This design was run with a modified .lib file in place of the original IHP SG13G2 PDK's. Gate delays, capacitances and power were changed (see the excerpt below), so these are not the results of the original IHP SG13G2. The PDK's .lef, .gds and wire RC files are unchanged.

### config.mk
export PLATFORM = ihp-sg13g2
export DESIGN_NAME = burst_arbiter_flat
export DESIGN_NICKNAME = d
export VERILOG_FILES = /design/src/rtl/burst_arbiter_pkg.sv /design/src/rtl/burst_arbiter_if.sv /design/src/rtl/burst_arbiter_rr_arbiter.sv /design/src/rtl/burst_arbiter.sv /design/src/flat_wrapper.sv
export SDC_FILE = /design/constraint.sdc
export NUM_CORES = 1
export LEC_CHECK = 0
export BUFFER_PORTS_ARGS = -buffer_cell sg13g2_buf_2
export CAP_MARGIN = 20
export CORE_MARGIN = 35
export CORE_UTILIZATION = 47
export CTS_CLUSTER_DIAMETER = 100
export CTS_CLUSTER_SIZE = 4
export DETAILED_ROUTE_END_ITERATION = 8
export LIB_FILES = /design/modified/sg13g2_stdcell_typ_1p20V_25C.lib
export PLACE_DENSITY = 0.85
export SLEW_MARGIN = 0
export SYNTH_ARGS = -nofsm -noshare
export SYNTH_HDL_FRONTEND = slang
export SYNTH_SLANG_ARGS = --single-unit
### constraint.sdc
create_clock -name clk -period 1 [get_ports clk]
set_clock_uncertainty 0.1 [all_clocks]
set_input_delay 0.05 -clock clk [delete_from_list [all_inputs] [get_ports clk]]
set_output_delay 0.05 -clock clk [all_outputs]
set_load 0.1 [all_outputs]
### src/rtl/burst_arbiter_pkg.sv
// Shared types and constants for the burst arbiter and the units that talk to it.
// Latency: n/a (declarations only).
// Backpressure: n/a.
package burst_arbiter_pkg;

    localparam int DEF_NUM_REQUESTERS = 4;
    localparam int DEF_MAX_BURST      = 8;
    localparam int DEF_LEN_WIDTH      = $clog2(DEF_MAX_BURST);

    // Burst length minus one, as presented by a requester at grant time.
    typedef logic [DEF_LEN_WIDTH-1:0] burst_len_t;

    // FSM encoding, kept as plain constants so older netlists can match it.
    localparam logic [0:0] ST_IDLE  = 1'b0;
    localparam logic [0:0] ST_BURST = 1'b1;

endpackage

### src/rtl/burst_arbiter_if.sv
// Request/grant bundle between requesting units, the resource and the burst arbiter.
// Latency: n/a (wires only).
// Backpressure: ready from the resource stalls the current beat.
interface burst_arbiter_if #(
    parameter int NUM_REQUESTERS = 4,
    parameter int MAX_BURST      = 8
);
    import burst_arbiter_pkg::*;

    localparam int IDX_WIDTH = $clog2(NUM_REQUESTERS);
    localparam int LEN_WIDTH = $clog2(MAX_BURST);

    logic [NUM_REQUESTERS-1:0]                request;
    logic [NUM_REQUESTERS-1:0][LEN_WIDTH-1:0] burst_len;
    logic                                     ready;
    logic                                     grant_valid;
    logic [NUM_REQUESTERS-1:0]                grant_oh;
    logic [IDX_WIDTH-1:0]                     grant_idx;
    logic [LEN_WIDTH-1:0]                     beat_idx;
    logic                                     beat_accept;
    logic                                     last_beat;
    logic                                     abort;

    // Requesters and resource drive the request side and observe the grant.
    modport master (
        output request, burst_len, ready,
        input  grant_valid, grant_oh, grant_idx, beat_idx, beat_accept, last_beat, abort
    );

    // The arbiter consumes requests and produces the grant view.
    modport slave (
        input  request, burst_len, ready,
        output grant_valid, grant_oh, grant_idx, beat_idx, beat_accept, last_beat, abort
    );

endinterface

### src/rtl/burst_arbiter_rr_arbiter.sv
// Round-robin arbiter: combinational one-hot grant searched from a rotating priority pointer.
// Latency: grant is combinational from req_i; the pointer moves on the clock after update_lru_i.
// Backpressure: none; the caller decides when a grant is consumed via update_lru_i.
module rr_arbiter
    import burst_arbiter_pkg::*;
#(
    parameter int NUM_REQUESTERS = DEF_NUM_REQUESTERS
) (
    input  logic                      clk,
    input  logic                      reset,
    input  logic [NUM_REQUESTERS-1:0] req_i,
    input  logic                      update_lru_i,
    output logic [NUM_REQUESTERS-1:0] grant_oh_o
);

    localparam int IDX_WIDTH = $clog2(NUM_REQUESTERS);

    logic [IDX_WIDTH-1:0] ptr_q, ptr_d;
    logic [IDX_WIDTH-1:0] win_idx;
    logic [IDX_WIDTH-1:0] cand;
    logic                 found;

    // Search requests starting at the pointer; first hit wins.
    always_comb begin
        grant_oh_o = '0;
        win_idx    = '0;
        cand       = '0;
        found      = 1'b0;
        for (int i = 0; i < NUM_REQUESTERS; i++) begin
            cand = IDX_WIDTH'((int'(ptr_q) + i) % NUM_REQUESTERS);
            if (!found && req_i[cand]) begin
                grant_oh_o[cand] = 1'b1;
                win_idx          = cand;
                found            = 1'b1;
            end
        end
    end

    // The winner becomes lowest priority once its grant is consumed.
    always_comb begin
        ptr_d = ptr_q;
        if (update_lru_i && found) begin
            ptr_d = (win_idx == IDX_WIDTH'(NUM_REQUESTERS - 1)) ? '0 : win_idx + 1'b1;
        end
    end

    // Priority pointer register; reset favours requester 0.
    always_ff @(posedge clk or posedge reset) begin
        if (reset) begin
            ptr_q <= '0;
        end else begin
            ptr_q <= ptr_d;
        end
    end

endmodule

### src/rtl/burst_arbiter.sv
// Locks a round-robin winner onto a multi-beat resource port for its whole burst.
// Latency: request to grant_valid is 1 cycle; one idle cycle separates consecutive bursts.
// Backpressure: ready low holds the current beat; owner dropping request aborts the burst.
module burst_arbiter
    import burst_arbiter_pkg::*;
#(
    parameter int NUM_REQUESTERS = DEF_NUM_REQUESTERS,
    parameter int MAX_BURST      = DEF_MAX_BURST
) (
    input  logic            clk,
    input  logic            reset,
    burst_arbiter_if.slave  bus
);

    localparam int IDX_WIDTH = $clog2(NUM_REQUESTERS);
    localparam int LEN_WIDTH = $clog2(MAX_BURST);

    logic [0:0]                state_q, state_d;
    logic [NUM_REQUESTERS-1:0] grant_oh_q, grant_oh_d;
    logic [IDX_WIDTH-1:0]      grant_idx_q, grant_idx_d;
    logic [LEN_WIDTH-1:0]      remaining_q, remaining_d;
    logic [LEN_WIDTH-1:0]      beat_idx_q, beat_idx_d;

    logic [NUM_REQUESTERS-1:0] arb_grant;
    logic [IDX_WIDTH-1:0]      arb_idx;
    logic                      in_burst;
    logic                      owner_req;
    logic                      update_lru;
    logic                      beat_accept;
    logic                      last_beat;
    logic                      abort;

    // Handshake outputs depend only on registered state and the live request/ready,
    // so no combinational path runs through the arbiter search.
    assign in_burst    = (state_q == ST_BURST);
    assign owner_req   = |(bus.request & grant_oh_q);
    assign abort       = in_burst & ~owner_req;
    assign beat_accept = in_burst & owner_req & bus.ready;
    assign last_beat   = beat_accept & (remaining_q == '0);

    // Priority only rotates when a burst is granted, so it stays frozen mid-burst.
    assign update_lru  = (state_q == ST_IDLE) && (bus.request != '0);

    rr_arbiter #(
        .NUM_REQUESTERS (NUM_REQUESTERS)
    ) u_rr_arbiter (
        .clk          (clk),
        .reset        (reset),
        .req_i        (bus.request),
        .update_lru_i (update_lru),
        .grant_oh_o   (arb_grant)
    );

    // One-hot winner to binary index.
    always_comb begin
        arb_idx = '0;
        for (int i = 0; i < NUM_REQUESTERS; i++) begin
            if (arb_grant[i]) begin
                arb_idx = arb_idx | IDX_WIDTH'(i);
            end
        end
    end

    // Burst FSM: grant from IDLE, count beats in BURST, release on last beat or abort.
    always_comb begin
        state_d     = state_q;
        grant_oh_d  = grant_oh_q;
        grant_idx_d = grant_idx_q;
        remaining_d = remaining_q;
        beat_idx_d  = beat_idx_q;
        case (state_q)
            ST_IDLE: begin
                if (|bus.request) begin
                    state_d     = ST_BURST;
                    grant_oh_d  = arb_grant;
                    grant_idx_d = arb_idx;
                    remaining_d = bus.burst_len[arb_idx];
                    beat_idx_d  = '0;
                end
            end
            ST_BURST: begin
                if (abort || last_beat) begin
                    state_d     = ST_IDLE;
                    grant_oh_d  = '0;
                    grant_idx_d = '0;
                    remaining_d = '0;
                    beat_idx_d  = '0;
                end else if (beat_accept) begin
                    remaining_d = remaining_q - 1'b1;
                    beat_idx_d  = beat_idx_q + 1'b1;
                end
            end
            default: begin
                state_d     = ST_IDLE;
                grant_oh_d  = '0;
                grant_idx_d = '0;
                remaining_d = '0;
                beat_idx_d  = '0;
            end
        endcase
    end

    // State registers; reset drops any burst in flight without an abort pulse.
    always_ff @(posedge clk or posedge reset) begin
        if (reset) begin
            state_q     <= ST_IDLE;
            grant_oh_q  <= '0;
            grant_idx_q <= '0;
            remaining_q <= '0;
            beat_idx_q  <= '0;
        end else begin
            state_q     <= state_d;
            grant_oh_q  <= grant_oh_d;
            grant_idx_q <= grant_idx_d;
            remaining_q <= remaining_d;
            beat_idx_q  <= beat_idx_d;
        end
    end

    assign bus.grant_valid = in_burst;
    assign bus.grant_oh    = grant_oh_q;
    assign bus.grant_idx   = grant_idx_q;
    assign bus.beat_idx    = beat_idx_q;
    assign bus.beat_accept = beat_accept;
    assign bus.last_beat   = last_beat;
    assign bus.abort       = abort;

`ifndef SYNTHESIS
    a_onehot_owner: assert property (@(posedge clk) disable iff (reset) $onehot0(grant_oh_q));
    a_valid_owner:  assert property (@(posedge clk) disable iff (reset) in_burst == (grant_oh_q != '0));
    a_last_accept:  assert property (@(posedge clk) disable iff (reset) last_beat |-> beat_accept);
    a_abort_accept: assert property (@(posedge clk) disable iff (reset) !(abort && beat_accept));
`endif

endmodule

### src/flat_wrapper.sv
// flat-port wrapper written by rule: the top's interface ports become plain ports
module burst_arbiter_flat import burst_arbiter_pkg::*;
#(
    parameter int NUM_REQUESTERS = DEF_NUM_REQUESTERS,
    parameter int MAX_BURST      = DEF_MAX_BURST
)
  (clk, reset, bus_request, bus_burst_len, bus_ready, bus_grant_valid, bus_grant_oh, bus_grant_idx, bus_beat_idx, bus_beat_accept, bus_last_beat, bus_abort);
  burst_arbiter_if #(.NUM_REQUESTERS(NUM_REQUESTERS), .MAX_BURST(MAX_BURST)) bus_i ();
  input  logic clk;
  input  logic reset;
  input wire logic [$bits(bus_i.request)-1:0] bus_request;
  input wire logic [$bits(bus_i.burst_len)-1:0] bus_burst_len;
  input wire logic [$bits(bus_i.ready)-1:0] bus_ready;
  output wire logic [$bits(bus_i.grant_valid)-1:0] bus_grant_valid;
  output wire logic [$bits(bus_i.grant_oh)-1:0] bus_grant_oh;
  output wire logic [$bits(bus_i.grant_idx)-1:0] bus_grant_idx;
  output wire logic [$bits(bus_i.beat_idx)-1:0] bus_beat_idx;
  output wire logic [$bits(bus_i.beat_accept)-1:0] bus_beat_accept;
  output wire logic [$bits(bus_i.last_beat)-1:0] bus_last_beat;
  output wire logic [$bits(bus_i.abort)-1:0] bus_abort;
  assign bus_i.request = bus_request;
  assign bus_i.burst_len = bus_burst_len;
  assign bus_i.ready = bus_ready;
  assign bus_grant_valid = bus_i.grant_valid;
  assign bus_grant_oh = bus_i.grant_oh;
  assign bus_grant_idx = bus_i.grant_idx;
  assign bus_beat_idx = bus_i.beat_idx;
  assign bus_beat_accept = bus_i.beat_accept;
  assign bus_last_beat = bus_i.last_beat;
  assign bus_abort = bus_i.abort;
  burst_arbiter #(.NUM_REQUESTERS(NUM_REQUESTERS), .MAX_BURST(MAX_BURST)) u_core (.clk(clk), .reset(reset), .bus(bus_i));
endmodule
### ihp-sg13g2_excerpts/config.mk
# From ihp-sg13g2/config.mk (excerpt)
# A value set with ?= is a default, which the design's own settings replace.
export DONT_USE_CELLS += \
sg13g2_lgcp_1 \
sg13g2_sighold \
sg13g2_slgcp_1 \
sg13g2_dfrbp_2
export IO_PLACER_V ?= Metal2
export IO_PLACER_H ?= Metal3
export CORE_MARGIN ?= 17.5
export PLACE_DENSITY ?= 0.65
export MIN_ROUTING_LAYER    ?= Metal2
export MAX_ROUTING_LAYER    ?= Metal5
### ihp-sg13g2_excerpts/tech.lef
# From ihp-sg13g2/lef/sg13g2_tech.lef (excerpt)
LAYER Metal2
  TYPE ROUTING ;
  DIRECTION VERTICAL ;
  PITCH 0.48 ;
  WIDTH 0.20 ;
END Metal2
LAYER Metal3
  TYPE ROUTING ;
  DIRECTION HORIZONTAL ;
  PITCH 0.42 ;
  WIDTH 0.20 ;
END Metal3
LAYER Metal4
  TYPE ROUTING ;
  DIRECTION VERTICAL ;
  PITCH 0.48 ;
  WIDTH 0.20 ;
END Metal4
LAYER Metal5
  TYPE ROUTING ;
  DIRECTION HORIZONTAL ;
  PITCH 0.42 ;
  WIDTH 0.20 ;
END Metal5
# From ihp-sg13g2/lef/sg13g2_stdcell.lef (excerpt)
SITE CoreSite
  CLASS CORE ;
  SIZE 0.48 BY 3.78 ;
END CoreSite
### ihp-sg13g2_excerpts/setRC.tcl
# From ihp-sg13g2/setRC.tcl (excerpt)
# kohm/um and pF/um, for estimates until the routed wires are extracted.
set_layer_rc -layer Metal2 -resistance 2.53519E-03 -capacitance 1.69121E-04
set_layer_rc -layer Metal3 -resistance 1.54329E-03 -capacitance 1.82832E-04
set_layer_rc -layer Metal4 -resistance 6.31424E-04 -capacitance 1.66454E-04
set_layer_rc -layer Metal5 -resistance 6.84051E-04 -capacitance 8.57431E-05
set_wire_rc -signal -resistance 2.07259E-03 -capacitance 1.73072E-04
set_wire_rc -clock -resistance 2.48603E-03 -capacitance 1.44812E-04
### ihp-sg13g2_excerpts/modified/cells.lib
/* modified .lib: these are not the original PDK's values */
/* Excerpt of the modified library that the flow read. Cells: for some kinds of gate, the type with
   the most instances after synthesis (run 1). Some cells of the worst setup path after layout (run
   1) are included. Delay tables are given for some arcs of that path, cut to the rows and columns
   near its slews and loads. Of an arc's conditions, only those that set its delay on the path are
   kept. Further tables are examples, with their first few index points only. Everything else is
   left out. */
/* /design/modified/sg13g2_stdcell_typ_1p20V_25C.lib (modified) */
library (sg13g2_stdcell_typ_1p20V_25C) {
  delay_model : table_lookup;
  capacitive_load_unit (1,pf);
  leakage_power_unit : "1pW";
  time_unit : "1ns";
  voltage_unit : "1V";
  input_threshold_pct_fall : 50;
  input_threshold_pct_rise : 50;
  nom_voltage : 1.2;
  output_threshold_pct_fall : 50;
  output_threshold_pct_rise : 50;
  slew_lower_threshold_pct_fall : 20;
  slew_lower_threshold_pct_rise : 20;
  slew_upper_threshold_pct_fall : 80;
  slew_upper_threshold_pct_rise : 80;
  power_lut_template (POWER_7x7ds1) {
    variable_1 : input_transition_time;
    variable_2 : total_output_net_capacitance;
  }
  lu_table_template (TIMING_DELAY_7x7ds1) {
    variable_1 : input_net_transition;
    variable_2 : total_output_net_capacitance;
  }
  power_lut_template (passive_POWER_7x1ds1) {
    variable_1 : input_transition_time;
  }
  cell (sg13g2_a21oi_1) {
    area : 9.072;
    cell_leakage_power : 87.0025;
    pin (Y) {
      direction : "output";
      function : "!((A1*A2)+B1)";
    }
    pin (A1) {
      direction : "input";
      capacitance : 0.00250155;
    }
    pin (A2) {
      direction : "input";
      capacitance : 0.00253108;
    }
    pin (B1) {
      direction : "input";
      capacitance : 0.00238898;
    }
  }
  cell (sg13g2_a221oi_1) {
    area : 14.5152;
    pin (Y) {
      direction : "output";
      function : "!((A1*A2)+(B1*B2)+C1)";
      timing () {
        related_pin : "A2";
        timing_sense : negative_unate;
        timing_type : combinational;
        when : "(A1 * B1 * !B2 * !C1)";
        cell_rise (TIMING_DELAY_7x7ds1) {
          index_1 ("0.0186, 0.0966");
          index_2 ("0.001, 0.0234");
          values ( \
            "0.0723588, 0.19415", \
            "0.0908217, 0.21338" \
          );
        }
      }
    }
    pin (A1) {
      direction : "input";
      capacitance : 0.00246224;
    }
    pin (A2) {
      direction : "input";
      capacitance : 0.00249205;
    }
    pin (B1) {
      direction : "input";
      capacitance : 0.00242736;
    }
    pin (B2) {
      direction : "input";
      capacitance : 0.00250709;
    }
    pin (C1) {
      direction : "input";
      capacitance : 0.0023704;
    }
  }
  cell (sg13g2_and2_1) {
    area : 9.072;
    cell_leakage_power : 64.6767;
    pin (X) {
      direction : "output";
      function : "(A*B)";
      timing () {
        related_pin : "A";
        timing_sense : positive_unate;
        timing_type : combinational;
        cell_rise (TIMING_DELAY_7x7ds1) {
          index_1 ("0.0186, 0.0966, 0.174");
          index_2 ("0.001, 0.0234, 0.039");
          values ( \
            "0.053038, 0.108066, 0.143028", \
            "0.0787898, 0.134596, 0.169498", \
            "0.0956888, 0.152156, 0.187238" \
          );
        }
      }
    }
    pin (A) {
      direction : "input";
      capacitance : 0.00249171;
    }
    pin (B) {
      direction : "input";
      capacitance : 0.0024854;
    }
  }
  cell (sg13g2_buf_4) {
    area : 14.5152;
    pin (X) {
      direction : "output";
      function : "A";
      timing () {
        related_pin : "A";
        timing_sense : positive_unate;
        timing_type : combinational;
        cell_rise (TIMING_DELAY_7x7ds1) {
          index_1 ("0.0186, 0.0966, 0.174");
          index_2 ("0.001, 0.0936, 0.156");
          values ( \
            "0.053147, 0.109854, 0.142871", \
            "0.0844215, 0.142015, 0.17486", \
            "0.106552, 0.166, 0.198719" \
          );
        }
      }
    }
    pin (A) {
      direction : "input";
      capacitance : 0.00296172;
    }
  }
  cell (sg13g2_buf_8) {
    area : 23.5872;
    cell_leakage_power : 346.345;
    pin (X) {
      direction : "output";
      function : "A";
    }
    pin (A) {
      direction : "input";
      capacitance : 0.00685262;
    }
  }
  cell (sg13g2_dfrbpq_1) {
    area : 48.9888;
    cell_leakage_power : 464.57;
    pin (Q) {
      direction : "output";
      function : "IQ";
    }
    pin (CLK) {
      direction : "input";
      capacitance : 0.0025758;
      internal_power () {
        rise_power (passive_POWER_7x1ds1) {
          index_1 ("0.0186, 0.0966");
          values ( \
            "0.0201052, 0.0194021" \
          );
        }
      }
    }
    pin (D) {
      direction : "input";
      capacitance : 0.00132025;
    }
    pin (RESET_B) {
      direction : "input";
      capacitance : 0.00473059;
    }
    ff (IQ,IQN) {
      clear : "RESET_B'";
      clocked_on : "CLK";
      next_state : "D";
    }
  }
  cell (sg13g2_dfrbpq_2) {
    area : 50.8032;
    pin (Q) {
      direction : "output";
      function : "IQ";
      timing () {
        related_pin : "CLK";
        timing_sense : non_unate;
        timing_type : rising_edge;
        cell_fall (TIMING_DELAY_7x7ds1) {
          index_1 ("0.0186, 0.0966");
          index_2 ("0.001, 0.0468");
          values ( \
            "0.16346, 0.224586", \
            "0.200286, 0.261341" \
          );
        }
      }
    }
    pin (CLK) {
      direction : "input";
      capacitance : 0.00258453;
    }
    pin (D) {
      direction : "input";
      capacitance : 0.00132365;
    }
    pin (RESET_B) {
      direction : "input";
      capacitance : 0.00477157;
    }
    ff (IQ,IQN) {
      clear : "RESET_B'";
      clocked_on : "CLK";
      next_state : "D";
    }
  }
  cell (sg13g2_inv_1) {
    area : 5.4432;
    cell_leakage_power : 48.5125;
    pin (Y) {
      direction : "output";
      function : "!(A)";
      timing () {
        related_pin : "A";
        timing_sense : negative_unate;
        timing_type : combinational;
        cell_rise (TIMING_DELAY_7x7ds1) {
          index_1 ("0.0186, 0.0966");
          index_2 ("0.001, 0.0234");
          values ( \
            "0.0152179, 0.0628237", \
            "0.0294767, 0.0942605" \
          );
        }
      }
    }
    pin (A) {
      direction : "input";
      capacitance : 0.00298215;
    }
  }
  cell (sg13g2_mux2_1) {
    area : 18.144;
    cell_leakage_power : 125.633;
    pin (X) {
      direction : "output";
      function : "(!S*A0)+(S*A1)";
      timing () {
        related_pin : "S";
        timing_sense : negative_unate;
        timing_type : combinational;
        when : "(A0 * !A1)";
        cell_fall (TIMING_DELAY_7x7ds1) {
          index_1 ("0.0186, 0.0966");
          index_2 ("0.001, 0.0234, 0.039");
          values ( \
            "0.0803921, 0.118717, 0.13967", \
            "0.0997554, 0.138038, 0.159063" \
          );
        }
      }
      internal_power () {
        related_pin : "S";
        rise_power (POWER_7x7ds1) {
          index_1 ("0.0186, 0.0966");
          index_2 ("0.001, 0.0234, 0.039");
          values ( \
            "0.0121629, 0.0126729, 0.0127097", \
            "0.0120405, 0.0125246, 0.0126029" \
          );
        }
      }
    }
    pin (A0) {
      direction : "input";
      capacitance : 0.00228005;
    }
    pin (A1) {
      direction : "input";
      capacitance : 0.00236538;
    }
    pin (S) {
      direction : "input";
      capacitance : 0.00414125;
    }
  }
  cell (sg13g2_nand2_1) {
    area : 7.2576;
    cell_leakage_power : 50.3723;
    pin (Y) {
      direction : "output";
      function : "!(A*B)";
      timing () {
        related_pin : "A";
        timing_sense : negative_unate;
        timing_type : combinational;
        cell_rise (TIMING_DELAY_7x7ds1) {
          index_1 ("0.0186, 0.0966");
          index_2 ("0.001, 0.0234, 0.039");
          values ( \
            "0.01772, 0.067751, 0.101475", \
            "0.0340904, 0.10102, 0.135947" \
          );
        }
      }
    }
    pin (A) {
      direction : "input";
      capacitance : 0.00308795;
    }
    pin (B) {
      direction : "input";
      capacitance : 0.00318659;
    }
  }
  cell (sg13g2_nor2_1) {
    area : 7.2576;
    cell_leakage_power : 36.4863;
    pin (Y) {
      direction : "output";
      function : "!(A+B)";
      timing () {
        related_pin : "B";
        timing_sense : negative_unate;
        timing_type : combinational;
        cell_fall (TIMING_DELAY_7x7ds1) {
          index_1 ("0.0186, 0.0966");
          index_2 ("0.001, 0.0234, 0.039");
          values ( \
            "0.0146989, 0.0494062, 0.0725014", \
            "0.0289417, 0.0802533, 0.105318" \
          );
        }
      }
    }
    pin (A) {
      direction : "input";
      capacitance : 0.0022501;
    }
    pin (B) {
      direction : "input";
      capacitance : 0.0021601;
    }
  }
  cell (sg13g2_o21ai_1) {
    area : 9.072;
    cell_leakage_power : 62.0536;
    pin (Y) {
      direction : "output";
      function : "!((A1+A2)*B1)";
      timing () {
        related_pin : "A1";
        timing_sense : negative_unate;
        timing_type : combinational;
        cell_fall (TIMING_DELAY_7x7ds1) {
          index_1 ("0.0186, 0.0966");
          index_2 ("0.001, 0.0234, 0.039");
          values ( \
            "0.0329033, 0.100383, 0.146328", \
            "0.0519807, 0.125354, 0.171632" \
          );
        }
      }
      internal_power () {
        related_pin : "B1";
        rise_power (POWER_7x7ds1) {
          index_1 ("0.0186, 0.0966, 0.174");
          index_2 ("0.001, 0.0234");
          values ( \
            "0.0019678, 0.00256453", \
            "0.00178959, 0.00229028", \
            "0.00196188, 0.0021222" \
          );
        }
      }
    }
    pin (A1) {
      direction : "input";
      capacitance : 0.00262981;
    }
    pin (A2) {
      direction : "input";
      capacitance : 0.00260567;
    }
    pin (B1) {
      direction : "input";
      capacitance : 0.00250351;
    }
  }
  cell (sg13g2_or2_1) {
    area : 9.072;
    cell_leakage_power : 62.0433;
    pin (X) {
      direction : "output";
      function : "(A+B)";
      timing () {
        related_pin : "A";
        timing_sense : positive_unate;
        timing_type : combinational;
        cell_rise (TIMING_DELAY_7x7ds1) {
          index_1 ("0.0186, 0.0966, 0.174");
          index_2 ("0.001, 0.0234");
          values ( \
            "0.0417114, 0.0905323", \
            "0.0692125, 0.118421", \
            "0.0869478, 0.136799" \
          );
        }
      }
    }
    pin (A) {
      direction : "input";
      capacitance : 0.00251812;
    }
    pin (B) {
      direction : "input";
      capacitance : 0.00234306;
    }
  }
}
(results with the modified .lib)
# Yosys cells after proc, flatten, opt, wreduce, memory -nomap -nowiden

Cells that the tools add are included.

Add/subtract/negate cells: 6
$lt $le $gt $ge: 9
Equality and inequality tests: 4
Mux-type cells: 51
Bitwise operators: 10
Reductions and logical operators: 19

Operator list:

| cell                                                       | count |
|---|---|
| two-way mux 4 bit                                          | 6 |
| two-way mux 3 bit                                          | 7 |
| two-way mux 2 bit                                          | 9 |
| less-than comparator 2 x 3 -> 1 bit, second input constant | 5 |
| two-way mux 1 bit                                          | 15 |
| OR 4 bit                                                   | 3 |
| case mux 3 bit (2 select lines)                            | 2 |
| logical AND 1 bit                                          | 9 |
| binary-select mux 1 bit (select 2 bit)                     | 4 |
| demux 1 bit (select 2 bit)                                 | 4 |
| >= comparator 2 x 1 -> 1 bit, second input constant        | 4 |
| case mux 4 bit (2 select lines)                            | 1 |
| OR reduction 4 bit                                         | 2 |
| binary-select mux 3 bit (select 2 bit)                     | 1 |
| adder 2 x 1 -> 2 bit, second input constant                | 2 |
| adder 2 bit, second input constant                         | 2 |
| bitwise AND 1 bit                                          | 4 |
| bitwise AND 4 bit                                          | 1 |
| inequality test 2 bit, second input constant               | 2 |
| case mux 2 bit (2 select lines)                            | 1 |
| AND reduction 2 bit                                        | 2 |
| nonzero test 4 bit                                         | 1 |
| adder 3 x 1 -> 3 bit, second input constant                | 1 |
| logical NOT 1 bit                                          | 3 |
| other kinds (7)                                            | 8 |

Register bits: 15
Bits of input ports: 19
Output and inout bits: 13
Word-level logic and storage cells: 105

# Depth between registers and ports, before layout

Gate-level depths: netlist (run 1).

Depth after elaboration: 19
Gate-level depth with buffers: 8
Depth with buffers taken out: 6

# By module

From an unflattened synthesis (run 1), not the netlist that was laid out.

Cell total of the unflattened synthesis: 142
Area total of the unflattened synthesis: 1946.7 µm²

Modules (own cells, without submodules):

| module        | instances | cells an instance | area an instance (µm²) | seq. area each (µm²) |
|---|---|---|---|---|
| burst_arbiter | 1         | 103               | 1520.4                 | 636.9 |
| rr_arbiter    | 1         | 39                | 426.3                  | 98.0 |

# Worst setup path after synthesis (run 1)

No wires, ideal clock.

Path type: flip-flop to output port
From: register u_core.state_q (netlist: u_core.bus.grant_valid)
To: output bus_last_beat
Arrival: 1.288 ns
Required time: 0.850 ns
Slack: -0.438 ns
Stages on the path, launching flop included: 4
Cells stage by stage: dfrbpq_1 inv_1 a21o_1 nor3_1

Cells in the longest elaborated chain, start to end: 3

RTL lines:

| item                            | RTL line             | RTL |
|---|---|---|
| from (decl)                     | burst_arbiter.sv:18  | `logic [0:0] state_q, state_d;` |
| from (signal assigned)          | burst_arbiter.sv:112 | `state_q <= state_d;` |
| bitwise AND 1 bit (2 in series) | burst_arbiter.sv:38  | `assign beat_accept = in_burst & owner_req & bus.ready;` |
| bitwise AND 1 bit               | burst_arbiter.sv:39  | `assign last_beat = beat_accept & (remaining_q == '0);` |
| to (decl)                       | flat_wrapper.sv:19   | `output wire logic [$bits(bus_i.last_beat)-1:0] bus_last_beat;` |

No other way between the ends.

# Final worst setup path (run 1)

From: register u_core.u_rr_arbiter.ptr_q[1]
To: register u_core.remaining_q[1]

Cells in the longest elaborated chain, start to end: 19
Elaborated cells on any way between the ends: 54
Those cells by class: add/sub: 3; order compare: 8; mux: 30; bitwise: 3; reduce/logical: 10

RTL lines:

| item                                                                         | RTL line                       | RTL |
|---|---|---|
| from (decl)                                                                  | burst_arbiter_rr_arbiter.sv:18 | `logic [IDX_WIDTH-1:0] ptr_q, ptr_d;` |
| from (signal assigned)                                                       | burst_arbiter_rr_arbiter.sv:52 | `ptr_q <= ptr_d;` |
| branches (longest 11 deep; another with less-than comparator 2 x 3 -> 1 bit) | -                              |  |
| two-way mux 4 bit *                                                          | burst_arbiter_rr_arbiter.sv:31 | `if (!found && req_i[cand]) begin` |
| two-way mux 1 bit                                                            | burst_arbiter.sv:58            | `if (arb_grant[i]) begin` |
| two-way mux 2 bit                                                            | burst_arbiter.sv:58            |  |
| two-way mux 2 bit *                                                          | burst_arbiter.sv:58            |  |
| binary-select mux 3 bit (select 2 bit) *                                     | burst_arbiter.sv:77            | `remaining_d = bus.burst_len[arb_idx];` |
| two-way mux 3 bit (not written as such) *                                    | burst_arbiter.sv:77            |  |
| two-way mux 3 bit *                                                          | burst_arbiter.sv:73            | `if (\|bus.request) begin` |
| case mux 3 bit (2 select lines) *                                            | burst_arbiter.sv:71            | `case (state_q)` |
| to (signal assigned)                                                         | burst_arbiter.sv:115           | `remaining_q <= remaining_d;` |
| to (decl)                                                                    | burst_arbiter.sv:21            | `logic [LEN_WIDTH-1:0] remaining_q, remaining_d;` |

Every way passes the cells marked *. The select of a mux whose other input is x is not followed.
A chain may end at the register's enable or synchronous reset.

# Use of the excerpt's cells after synthesis (run 1)

Instances and area:

| cell                          | count | area (µm²) |
|---|---|---|
| o21ai_1                       | 18    | 163.3 |
| dfrbpq_1                      | 15    | 734.8 |
| nand2_1                       | 12    | 87.1 |
| inv_1                         | 12    | 65.3 |
| nor2_1                        | 11    | 79.8 |
| a21oi_1                       | 9     | 81.6 |
| mux2_1                        | 6     | 108.9 |
| buf_8                         | 3     | 70.8 |
| a221oi_1                      | 3     | 43.5 |
| and2_1                        | 3     | 27.2 |
| or2_1                         | 3     | 27.2 |
| buf_4                         | 1     | 14.5 |
| types not in the excerpt (11) | 27    | 304.5 |
| total                         | 123   | 1808.7 |

# Slew, load and delay along the final worst setup path (run 1)

With extracted wires. A load is pins plus wire; the timer also models wire resistance, so a delay can differ from the table's value at that load.

Path type: flip-flop to flip-flop
Clock arrival at the launching flip-flop: 0.1281 ns

Arcs:

| cell     | pins     | edges        | wire delay to the input (ns) | slew at the input (ns) | load (pF) | cell delay (ns) | arrival at the output (ns) |
|---|---|---|---|---|---|---|---|
| dfrbpq_2 | CLK -> Q | rise -> fall | 0.0000                       | 0.0425                 | 0.0216    | 0.2020          | 0.3301 |
| inv_1    | A -> Y   | fall -> rise | 0.0004                       | 0.0448                 | 0.0183    | 0.0612          | 0.3918 |
| nor2_1   | B -> Y   | rise -> fall | 0.0002                       | 0.0624                 | 0.0049    | 0.0304          | 0.4224 |
| a221oi_1 | A2 -> Y  | fall -> rise | 0.0001                       | 0.0215                 | 0.0042    | 0.0903          | 0.5128 |
| buf_4    | A -> X   | rise -> rise | 0.0000                       | 0.0737                 | 0.0384    | 0.0980          | 0.6108 |
| mux2_1   | S -> X   | rise -> fall | 0.0009                       | 0.0409                 | 0.0044    | 0.0917          | 0.7034 |
| a221oi_1 | A1 -> Y  | fall -> rise | 0.0000                       | 0.0221                 | 0.0032    | 0.0780          | 0.7814 |
| o21ai_1  | A1 -> Y  | rise -> fall | 0.0000                       | 0.0664                 | 0.0035    | 0.0526          | 0.8340 |

Arrival: 0.8340 ns
Required time: 0.9123 ns
Slack: 0.0783 ns

(results with the modified .lib)
==> flow_summary.yaml, run 1 <==
logic_synthesis:
  yosys.area_share.simple_pct: 18.4
  postSynthCellCount: 123
  syn_area_per_cell_um2: 14.7
  synth-xor-area-share_pct: 0
  synthesis.nets: 142
  synth_compound_area_share_pct: 25.7
  synthDistinctLibCells: 23
  ys_seq_area_share_pct: 40.6
  yosysWarnings: 1
  synth-seq-cells: 15
  netlist_area_mm2: 0.00181
  synth_comb_area_leader: "compound AO/OA/AOI/OAI gates"
  synth_mux_area_share_pct: 6.02
floorplan:
  die_area_mm2: 0.0174
  io_pins: 32
  die_y_um: 132
  fp.dieW_um: 132
  taps: 0
  initial_utilization_pct: 51.5
  num_rows: 15
  coreArea_mm2: 0.00351
timing:
  tightestPinTransition_ns: 0.167
  drv_fanout: 0
  rsz0062_at_grt: "no"
  report.final.hold_viol_count: 0
  setup_viol: 0
  timing.slew.headroom_pct: 93.3
  post-route-period-util_pct: 92.2
  layout_min_cycle_time_ns: 0.922
  setup_ws_ns: 0.0783
  max_freq_ghz: 1.08
  slew_violations: 0
  tns_ns: 0
detailed_routing:
  viasPerCell: 5.99
  drc_errors: 0
  wire_per_inst_um: 25.8
  vias: 1031
  wirelength_um: 4440
  dr.pass1.iters: 4
  route.antenna.remaining_nets: 0
  drtIter0Drc: 99
cts:
  cts.sinks: 15
  clk_pin_slew_ns: 0.04
  h-tree-depth: 2
  numCtsBuffers: 5
  clockBufferDepth: 2
  root_buffer: "buf_2"
  cts_tree: "built"
  clock_latency_ns: 0.13
final_layout:
  final_common_cell: "buf_2"
  diodes: 0
  num-fill-cells: 198
  nNetsFinal: 190
  layout_common_cells: "36 x buf_2, 18 x o21ai_1, 15 x buf_1"
  area_growth_pct: 22.7
  drive_gt1_share_pct: 27.9
global_route:
  track_usage_pct: 3.42
  grt_pass1_vias: 1022
  metal2_usage_pct: 7.95
  grt_remaining_overflow: 0
  grt_pass1_wl_um: 6730
  metal3_usage_pct: 5.92
  grt_start_max_net_pins: 9
  antenna_found_initial: 0
  metal4_usage_pct: 0
  gr-max-usage-layer: "Metal2"
placed_design:
  pre_cts_ws_ns: 0.0805
  dp_hpwl_um: 3660
  portBuffers: 31
  globalplace.congestion: 0.540
power:
  power_density_mw_per_mm2: 1880
  switching_share_pct: 29.8
  pwr-share-seq_pct: 52.0
  share_comb_of_total_power_pct: 40.7
  switchingPower_mw: 1.24
  p_clk_share_pct: 7.3
  p_leak_nw: 71.9
  ir_drop_uv: 10300
  internal_power_mw: 2.92
setup_path:
  crit_start: "u_core.u_rr_arbiter.ptr_q[1]$_DFFE_PP0P_"
  r2r_setup_slack_ns: 0.08
  critPathCaptureType: "flip-flop"
  r2r_start: "u_core.u_rr_arbiter.ptr_q[1]$_DFFE_PP0P_"
  critPathLaunchType: "flip-flop"
  arrival_ns: 0.83
  required_ns: 0.91
  critPathKind: "flip-flop to flip-flop"
  path_max_fanout: 8
worst_hold_path:
  hp-start: "bus_request[3]"
  hold_path_class: "primary input to flip-flop"
flow_run:
  cap_violations: 0
run_status:
  outcome: "finished clean"
==> power groups by stage <==
stage	Combinational [mW]	Clock [mW]	Sequential, mW
2_1_floorplan	0.976	0	2.55
3_3_place_gp	1.63	0	2.16
6_report	1.70	0.306	2.16
5_1_grt	1.81	0.336	2.18
3_5_place_dp	1.66	0	2.17
4_1_cts	1.67	0.314	2.15
==> synthesized netlist by cell type (all sizes together) <==
cell type / number / share of area (%)
and2: 3 / 1.5
inv: 12 / 3.6
buf: 6 / 5.7
a21o: 7 / 4.9
a22oi: 8 / 4.8
nand2: 12 / 4.8
or2: 3 / 1.5
a221oi: 3 / 2.4
a21oi: 9 / 4.5
mux2: 6 / 6.0
nand3: 1 / 0.50
nor4: 2 / 1.8
nand2b: 1 / 0.50
and3: 1 / 0.70
o21ai: 18 / 9.0
nor2b: 2 / 1.0
dfrbpq: 15 / 41
nor2: 12 / 5.0
nor3: 2 / 1.0
==> metal layers <==
layer	up-vias	wire, um
Metal5	-	0
Metal3	28	2140
Metal1	537	-
Metal4	0	128
Metal2	466	2170
==> registers in the layout (all words and copies together), names as in the netlist <==
signal / flops
u_core.bus.grant_oh: 4
u_core.bus.grant_valid: 1
u_core.bus.grant_idx: 2
u_core.remaining_q: 3
u_core.bus.beat_idx: 3
u_core.u_rr_arbiter.ptr_q: 2
==> cells by family (layout without fill, tap and decap cells) <==
logic type,after synthesis,count (layout)
and+or+nand+nor,39,39
muxes,6,6
DFF,15,15
buffers and inverters,18,67
AOI/OAI and AO/OA,45,45
==> area by class of cell <==
| cell class | instances | area (um2) | area share (%) |
|---|---|---|---|
| timing repair buffer | 47 | 428 | 19.3 |
| multi-input combinational | 90 | 913 | 41.1 |
| sequential | 15 | 746 | 33.6 |
| clock buffer | 7 | 59.9 | 2.70 |
| inverter | 12 | 67.1 | 3.03 |
| clock inverter | 1 | 5.44 | 0.245 |
==> metrics by stage <==
step	instances	hold slack [ns]	instance area, um2	power (mW)	util [%]
2_1_floorplan	123	0.0714	1830	3.53	-
3_3_place_gp	161	0.131	2100	3.79	59.8
3_5_place_dp	161	0.134	2100	3.83	59.8
4_1_cts	170	0.0276	2180	4.14	62.1
5_1_grt	172	0.0385	2220	4.33	63.2
6_report	172	0.0340	2220	4.16	63.2
==> path summary, 6_finish.rpt <==
| path | endpoint | depth (start not counted) |
|---|---|---|
| hold / removal | u_core.bus.grant_oh[0]$_DFFE_PP0P_ | 4 |
| hold reg to reg | u_core.bus.grant_idx[1]$_DFFE_PP0P_ | 1 |
| max in group asynchronous | u_core.bus.grant_idx[1]$_DFFE_PP0P_ | 3 |
| setup / recovery | u_core.remaining_q[1]$_DFFE_PP0P_ | 7 |
| min in group asynchronous | u_core.remaining_q[1]$_DFFE_PP0P_ | 2 |
| setup reg to reg | u_core.remaining_q[1]$_DFFE_PP0P_ | 7 |
==> what timing repair did <==
action                                 4_1_cts  5_1_grt
hold buffers                                 1        0
setup buffers                                0        2
endpoints found under the hold margin        1        0
resized for setup                            0        7
setup endpoints to repair                    0        4
==> worst max-delay path, stage by stage, from the launching register on <==
cell      delay (ns)
dfrbpq_2        0.20
inv_1           0.06
nor2_1          0.03
a221oi_1        0.09
buf_4           0.10
mux2_1          0.09
a221oi_1        0.08
o21ai_1         0.05
Note: power is estimated with default switching activity, not from simulation.
==> run 2: changes to the inputs <==
--- a/config.mk
+++ b/config.mk
@@ -8,12 +8,12 @@
 export BUFFER_PORTS_ARGS = -buffer_cell sg13g2_buf_2
 export CAP_MARGIN = 20
 export CORE_MARGIN = 35
-export CORE_UTILIZATION = 47
+export CORE_UTILIZATION = 45
 export CTS_CLUSTER_DIAMETER = 100
 export CTS_CLUSTER_SIZE = 4
 export DETAILED_ROUTE_END_ITERATION = 8
 export LIB_FILES = /design/modified/sg13g2_stdcell_typ_1p20V_25C.lib
-export PLACE_DENSITY = 0.85
+export PLACE_DENSITY = 0.82
 export SLEW_MARGIN = 0
 export SYNTH_ARGS = -nofsm -noshare
 export SYNTH_HDL_FRONTEND = slang
(results with the modified .lib)
==> run 2 against run 1 <==
  * Clock-buffer cell count unchanged
  * Largest power group unchanged
  * Non-clock buffer count down 1
  * Register-to-register slack worse by 0.03 ns
  * Global-route usage about the same
  * Worst setup slack got worse by 0.033 ns
  * Combinational power about the same
  * Critical path type unchanged
  * Highest routed layer is now Metal5
  * Maximum frequency fell by 3.5%
==> flow_summary.yaml, run 2 (synthesized netlist as in run 1, its figures left out) <==
run_status:
  outcome: "finished clean"
setup_path:
  path_buf_inv: 2
  required_ns: 0.93
  path_max_fanout: 8
  critPathKind: "flip-flop to flip-flop"
  critPathCaptureType: "flip-flop"
  critPathMaxStageDelay_ns: 0.20
  cp_top_family: "flip-flops"
  cp_slowest_cell: "dfrbpq_2"
  crit_path_cell_trace: "nand2b_1, a21oi_1, a221oi_1, buf_4, buf_1, mux2_1, mux2_1, a21o_1"
  critPathLaunchType: "flip-flop"
  crit_top_cell: "mux2_1"
  arrival_ns: 0.88
final_layout:
  num-fill-cells: 230
  diodes: 0
  largest_reg_flops: 4
  nNetsFinal: 189
  area_growth_pct: 22.4
  drive_gt1_share_pct: 28.7
  seq_area_um2: 746
  layout_common_cells: "38 x buf_2, 18 x o21ai_1, 13 x inv_1"
  multi_input_area_um2: 913
  final_common_cell: "buf_2"
timing:
  post-route-period-util_pct: 95.5
  tns_ns: 0
  rsz0062_at_grt: "no"
  setup_ws_ns: 0.0452
  report.final.hold_viol_count: 0
  setup_viol: 0
  timing.slew.headroom_pct: 93.4
  max_freq_ghz: 1.05
  layout_min_cycle_time_ns: 0.955
  drv_fanout: 0
  tightestPinTransition_ns: 0.166
  slew_violations: 0
detailed_routing:
  wire_per_inst_um: 26.7
  viasPerCell: 6.09
  wirelength_um: 4570
  dr.pass1.iters: 4
  dr_wl_metal4_um: 151
  drc_errors: 0
  vias: 1042
  drtIter0Drc: 56
  route.antenna.remaining_nets: 0
  wl_metal2_um: 2410
  wl_metal3_um: 2010
floorplan:
  initial_utilization_pct: 47.2
  io_pins: 32
  taps: 0
  coreArea_mm2: 0.00383
  fp.dieW_um: 133
  die_area_mm2: 0.0178
  num_rows: 16
  die_y_um: 133
power:
  ir_drop_uv: 12200
  power_density_mw_per_mm2: 1890
  p_leak_nw: 88.9
cts:
  root_buffer: "buf_2"
  numCtsBuffers: 5
  cts.sinks: 15
  clk_pin_slew_ns: 0.04
  clockBufferDepth: 2
  h-tree-depth: 2
  clock_latency_ns: 0.13
  cts_tree: "built"
global_route:
  track_usage_pct: 3.42
  grt_start_max_net_pins: 9
  grt_pass1_vias: 1007
  grt_pass1_wl_um: 6620
  antenna_found_initial: 0
  grt_remaining_overflow: 0
placed_design:
  globalplace.congestion: 0.509
  portBuffers: 31
  dp_hpwl_um: 3700
  pre_cts_ws_ns: 0.0422
flow_run:
  cap_violations: 0
worst_hold_path:
  hold_path_class: "primary input to flip-flop"
## run 2: area by class of cell
| cell class | instances | share of cell area [%] |
|---|---|---|
| timing repair buffer | 46 | 19.2 |
| multi-input combinational | 90 | 41.2 |
| inverter | 12 | 2.95 |
| sequential | 15 | 33.7 |
| clock inverter | 1 | 0.246 |
| clock buffer | 7 | 2.70 |
## run 2: timing repair
item	CTS	global route
setup buffers	0	3
hold buffers	1	0
hold endpoints to repair	1	0
gates resized for setup	0	5
endpoints found under the setup margin	0	2
## run 2: worst paths after layout
check,startpoint,endpoint,slack [ns],cells past startpoint
setup reg to reg,u_core.u_rr_arbiter.ptr_q[1]$_DFFE_PP0P_,u_core.remaining_q[0]$_DFFE_PP0P_,0.05,8
hold reg to reg,u_core.bus.grant_idx[0]$_DFFE_PP0P_,u_core.bus.grant_idx[0]$_DFFE_PP0P_,0.16,2
setup / recovery,u_core.u_rr_arbiter.ptr_q[1]$_DFFE_PP0P_,u_core.remaining_q[0]$_DFFE_PP0P_,0.05,8
min in group asynchronous,reset,u_core.remaining_q[1]$_DFFE_PP0P_,0.11,2
hold / removal,bus_request[3],u_core.bus.grant_oh[0]$_DFFE_PP0P_,0.05,4
max in group asynchronous,reset,u_core.bus.grant_valid$_DFF_PP0_,0.48,3
## run 2: through the flow
stage	instances	instance area [um2]	hold slack [ns]	util, %	total power, mW
3_5_place_dp	159	2090	0.130	54.5	3.85
3_3_place_gp	159	2090	0.127	54.5	3.80
5_1_grt	171	2210	0.0500	57.8	4.33
2_1_floorplan	123	1830	0.0714	-	3.53
4_1_cts	168	2170	0.0417	56.6	4.14
6_report	171	2210	0.0488	57.8	4.18
## run 2: power by group
group	internal, mW	switching (mW)	total, mW
Combinational	0.712	1.01	1.72
Sequential	2.05	0.111	2.16
Clock	0.168	0.133	0.301
Total	2.93	1.25	4.18
## run 2: worst min-delay path, delay by kind of cell
| family | cells | cell delay (ns) |
|---|---|---|
| buffers and inverters | 2 | 0.09 |
| AOI/OAI and AO/OA | 2 | 0.11 |
## run 2: per-layer routing
metal   vias up  track usage, %  share of wire (%)
Metal5        -               0               0.20
Metal3       36            5.36                 44
Metal1      537               -                  -
Metal4        2               0                3.3
Metal2      467            8.66                 53
==> run 3: changes to the inputs <==
--- a/config.mk
+++ b/config.mk
@@ -5,15 +5,15 @@
 export SDC_FILE = /design/constraint.sdc
 export NUM_CORES = 1
 export LEC_CHECK = 0
-export BUFFER_PORTS_ARGS = -buffer_cell sg13g2_buf_2
 export CAP_MARGIN = 20
 export CORE_MARGIN = 35
 export CORE_UTILIZATION = 45
 export CTS_CLUSTER_DIAMETER = 100
 export CTS_CLUSTER_SIZE = 4
 export DETAILED_ROUTE_END_ITERATION = 8
+export DONT_BUFFER_PORTS = 1
 export LIB_FILES = /design/modified/sg13g2_stdcell_typ_1p20V_25C.lib
-export PLACE_DENSITY = 0.82
+export PLACE_DENSITY = 0.73
 export SLEW_MARGIN = 0
 export SYNTH_ARGS = -nofsm -noshare
 export SYNTH_HDL_FRONTEND = slang
==> constraint.sdc (replaced) <==
create_clock -name clk -period 1.05 [get_ports clk]
set_clock_uncertainty 0.1 [all_clocks]
set_input_delay 0.0525 -clock clk [delete_from_list [all_inputs] [get_ports clk]]
set_output_delay 0.0525 -clock clk [all_outputs]
set_load 0.1 [all_outputs]
(results with the modified .lib)
==> run 3 against run 2 <==
  * Cell area fell by 7.5%
  * Flip-flop and latch count unchanged
  * Utilization shrank 4.3 points
  * Clock power is 5% lower
  * Combinational power down 12%
  * Global-route usage about the same
  * Power fell by 7.4%
  * Sequential power down 4%
  * Worst setup slack worse by 0.0068 ns
  * Critical path depth fell by 2
==> flow_summary.yaml, run 3 (synthesized netlist as in run 1, its figures left out) <==
setup_path:
  critPathKind: "flip-flop to flip-flop"
  critPathLaunchType: "flip-flop"
  arrival_ns: 0.92
  worst_r2r_endpoint: "u_core.bus.grant_oh[2]$_DFFE_PP0P_"
  critPathCaptureType: "flip-flop"
  rr_worst_depth: 6
  path_max_fanout: 6
  r2r_start: "u_core.u_rr_arbiter.ptr_q[1]$_DFFE_PP0P_"
  required_ns: 0.95
  r2r_setup_slack_ns: 0.04
detailed_routing:
  wire_per_inst_um: 29.5
  drc_errors: 0
  vias: 968
  wirelength_um: 4480
  dr.pass1.iters: 4
  route.antenna.remaining_nets: 0
  drtIter0Drc: 165
  viasPerCell: 6.37
timing:
  report.final.hold_viol_count: 0
  tns_ns: 0
  max_freq_ghz: 0.989
  tightestPinTransition_ns: 0.345
  rsz0062_at_grt: "no"
  post-route-period-util_pct: 96.3
  drv_fanout: 0
  timing.slew.headroom_pct: 86.2
  setup_viol: 0
  setup_ws_ns: 0.0384
  layout_min_cycle_time_ns: 1.01
  slew_violations: 0
final_layout:
  area_growth_pct: 13.2
  seq_area_um2: 748
  layout_common_cells: "19 x buf_1, 18 x o21ai_1, 13 x inv_1"
  diodes: 0
  final_common_cell: "buf_1"
  nNetsFinal: 170
  drive_gt1_share_pct: 12.5
  multi_input_area_um2: 913
  largest_reg_flops: 4
  num-fill-cells: 228
power:
  p_leak_nw: 97.8
  power_density_mw_per_mm2: 1890
  ir_drop_uv: 10000
floorplan:
  initial_utilization_pct: 47.2
  die_area_mm2: 0.0178
  coreArea_mm2: 0.00383
  io_pins: 32
  die_y_um: 133
  fp.dieW_um: 133
  num_rows: 16
  taps: 0
worst_hold_path:
  hold_depth: 4
  hold_path_class: "primary input to flip-flop"
  hp-start: "bus_ready"
  min_to: "u_core.remaining_q[2]$_DFFE_PP0P_"
cts:
  numCtsBuffers: 5
  clock_latency_ns: 0.13
  h-tree-depth: 2
  cts.sinks: 15
  clockBufferDepth: 2
  clk_pin_slew_ns: 0.04
  cts_tree: "built"
  root_buffer: "buf_2"
global_route:
  grt_start_max_net_pins: 9
  antenna_found_initial: 0
  metal3_usage_pct: 5.56
  grt_pass1_wl_um: 6470
  grt_pass1_vias: 952
  grt_remaining_overflow: 0
  metal4_usage_pct: 0
  gr-max-usage-layer: "Metal2"
  track_usage_pct: 3.41
  metal2_usage_pct: 8.36
run_status:
  outcome: "finished clean"
placed_design:
  globalplace.congestion: 0.505
  dp_hpwl_um: 3500
  pre_cts_ws_ns: 0.0770
  portBuffers: 0
flow_run:
  cap_violations: 0
run 3: cell types whose count changed in the layout (fill, tap and decap cells not counted), sizes merged:
cell         before  now
buf              52   28
dlygate4sd2       1    0
dlygate4sd3       0    6
run 3: area by class of cell:
cell class / instances / share of cell area [%]
clock buffers: 7 / 2.92
repair buffers: 27 / 12.6
multi-input cells: 90 / 44.6
flip-flops and latches: 15 / 36.5
inverters: 12 / 3.19
clock inverters: 1 / 0.266
run 3: worst max path at each step:
stage | start | endpoint | slack [ns] | cells after the start
final | u_core.u_rr_arbiter.ptr_q[1]$_DFFE_PP0P_ | u_core.bus.grant_oh[2]$_DFFE_PP0P_ | 0.04 | 6
after floorplan | u_core.bus.grant_valid$_DFF_PP0_ | u_core.remaining_q[0]$_DFFE_PP0P_ | 0.07 | 7
after global placement | u_core.u_rr_arbiter.ptr_q[1]$_DFFE_PP0P_ | u_core.remaining_q[1]$_DFFE_PP0P_ | 0.11 | 8
after CTS | u_core.u_rr_arbiter.ptr_q[1]$_DFFE_PP0P_ | u_core.remaining_q[1]$_DFFE_PP0P_ | 0.06 | 8
after detailed placement | u_core.u_rr_arbiter.ptr_q[1]$_DFFE_PP0P_ | u_core.remaining_q[1]$_DFFE_PP0P_ | 0.08 | 8
after global routing | u_core.u_rr_arbiter.ptr_q[1]$_DFFE_PP0P_ | u_core.bus.grant_oh[2]$_DFFE_PP0P_ | 0.0008 | 6
run 3: power breakdown:
part           internal [mW]  switching, mW
clock                  0.160          0.126
combinational          0.582          0.928
sequential              1.96          0.118
total                   2.70           1.17
run 3: critical path, cell delays in order (launching register included):
cell and delay [ns]:
dfrbpq_2 0.20, inv_1 0.06, nand2_1 0.06, a21oi_1 0.05
o21ai_1 0.05, dlygate4sd3_1 0.30, o21ai_1 0.07
run 3: repair_timing:
item | CTS | global route
hold buffers | 6 | 0
endpoints found under the setup margin | 0 | 3
gates resized for setup | 0 | 3
hold endpoints to repair | 5 | 0
setup buffers | 0 | 2
run 3: metal layers:
layer   routed length (um)  vias up  part of all wire [%]
Metal5                   0        -                     0
Metal4                 173        0                   3.9
Metal3                2120       34                    47
Metal2                2190      438                    49
Metal1                   -      496                     -
run 3: through the flow:
stage	cells	total power [mW]	hold slack, ns	area [um2]	utilization, %
3_3_place_gp	136	3.50	0.0580	1870	48.7
6_report	152	3.88	0.00665	2050	53.5
3_5_place_dp	136	3.54	0.0695	1870	48.7
4_1_cts	150	3.86	0.00325	2030	52.9
5_1_grt	152	4.02	0.00924	2050	53.5
2_1_floorplan	123	3.36	0.0739	1830	-
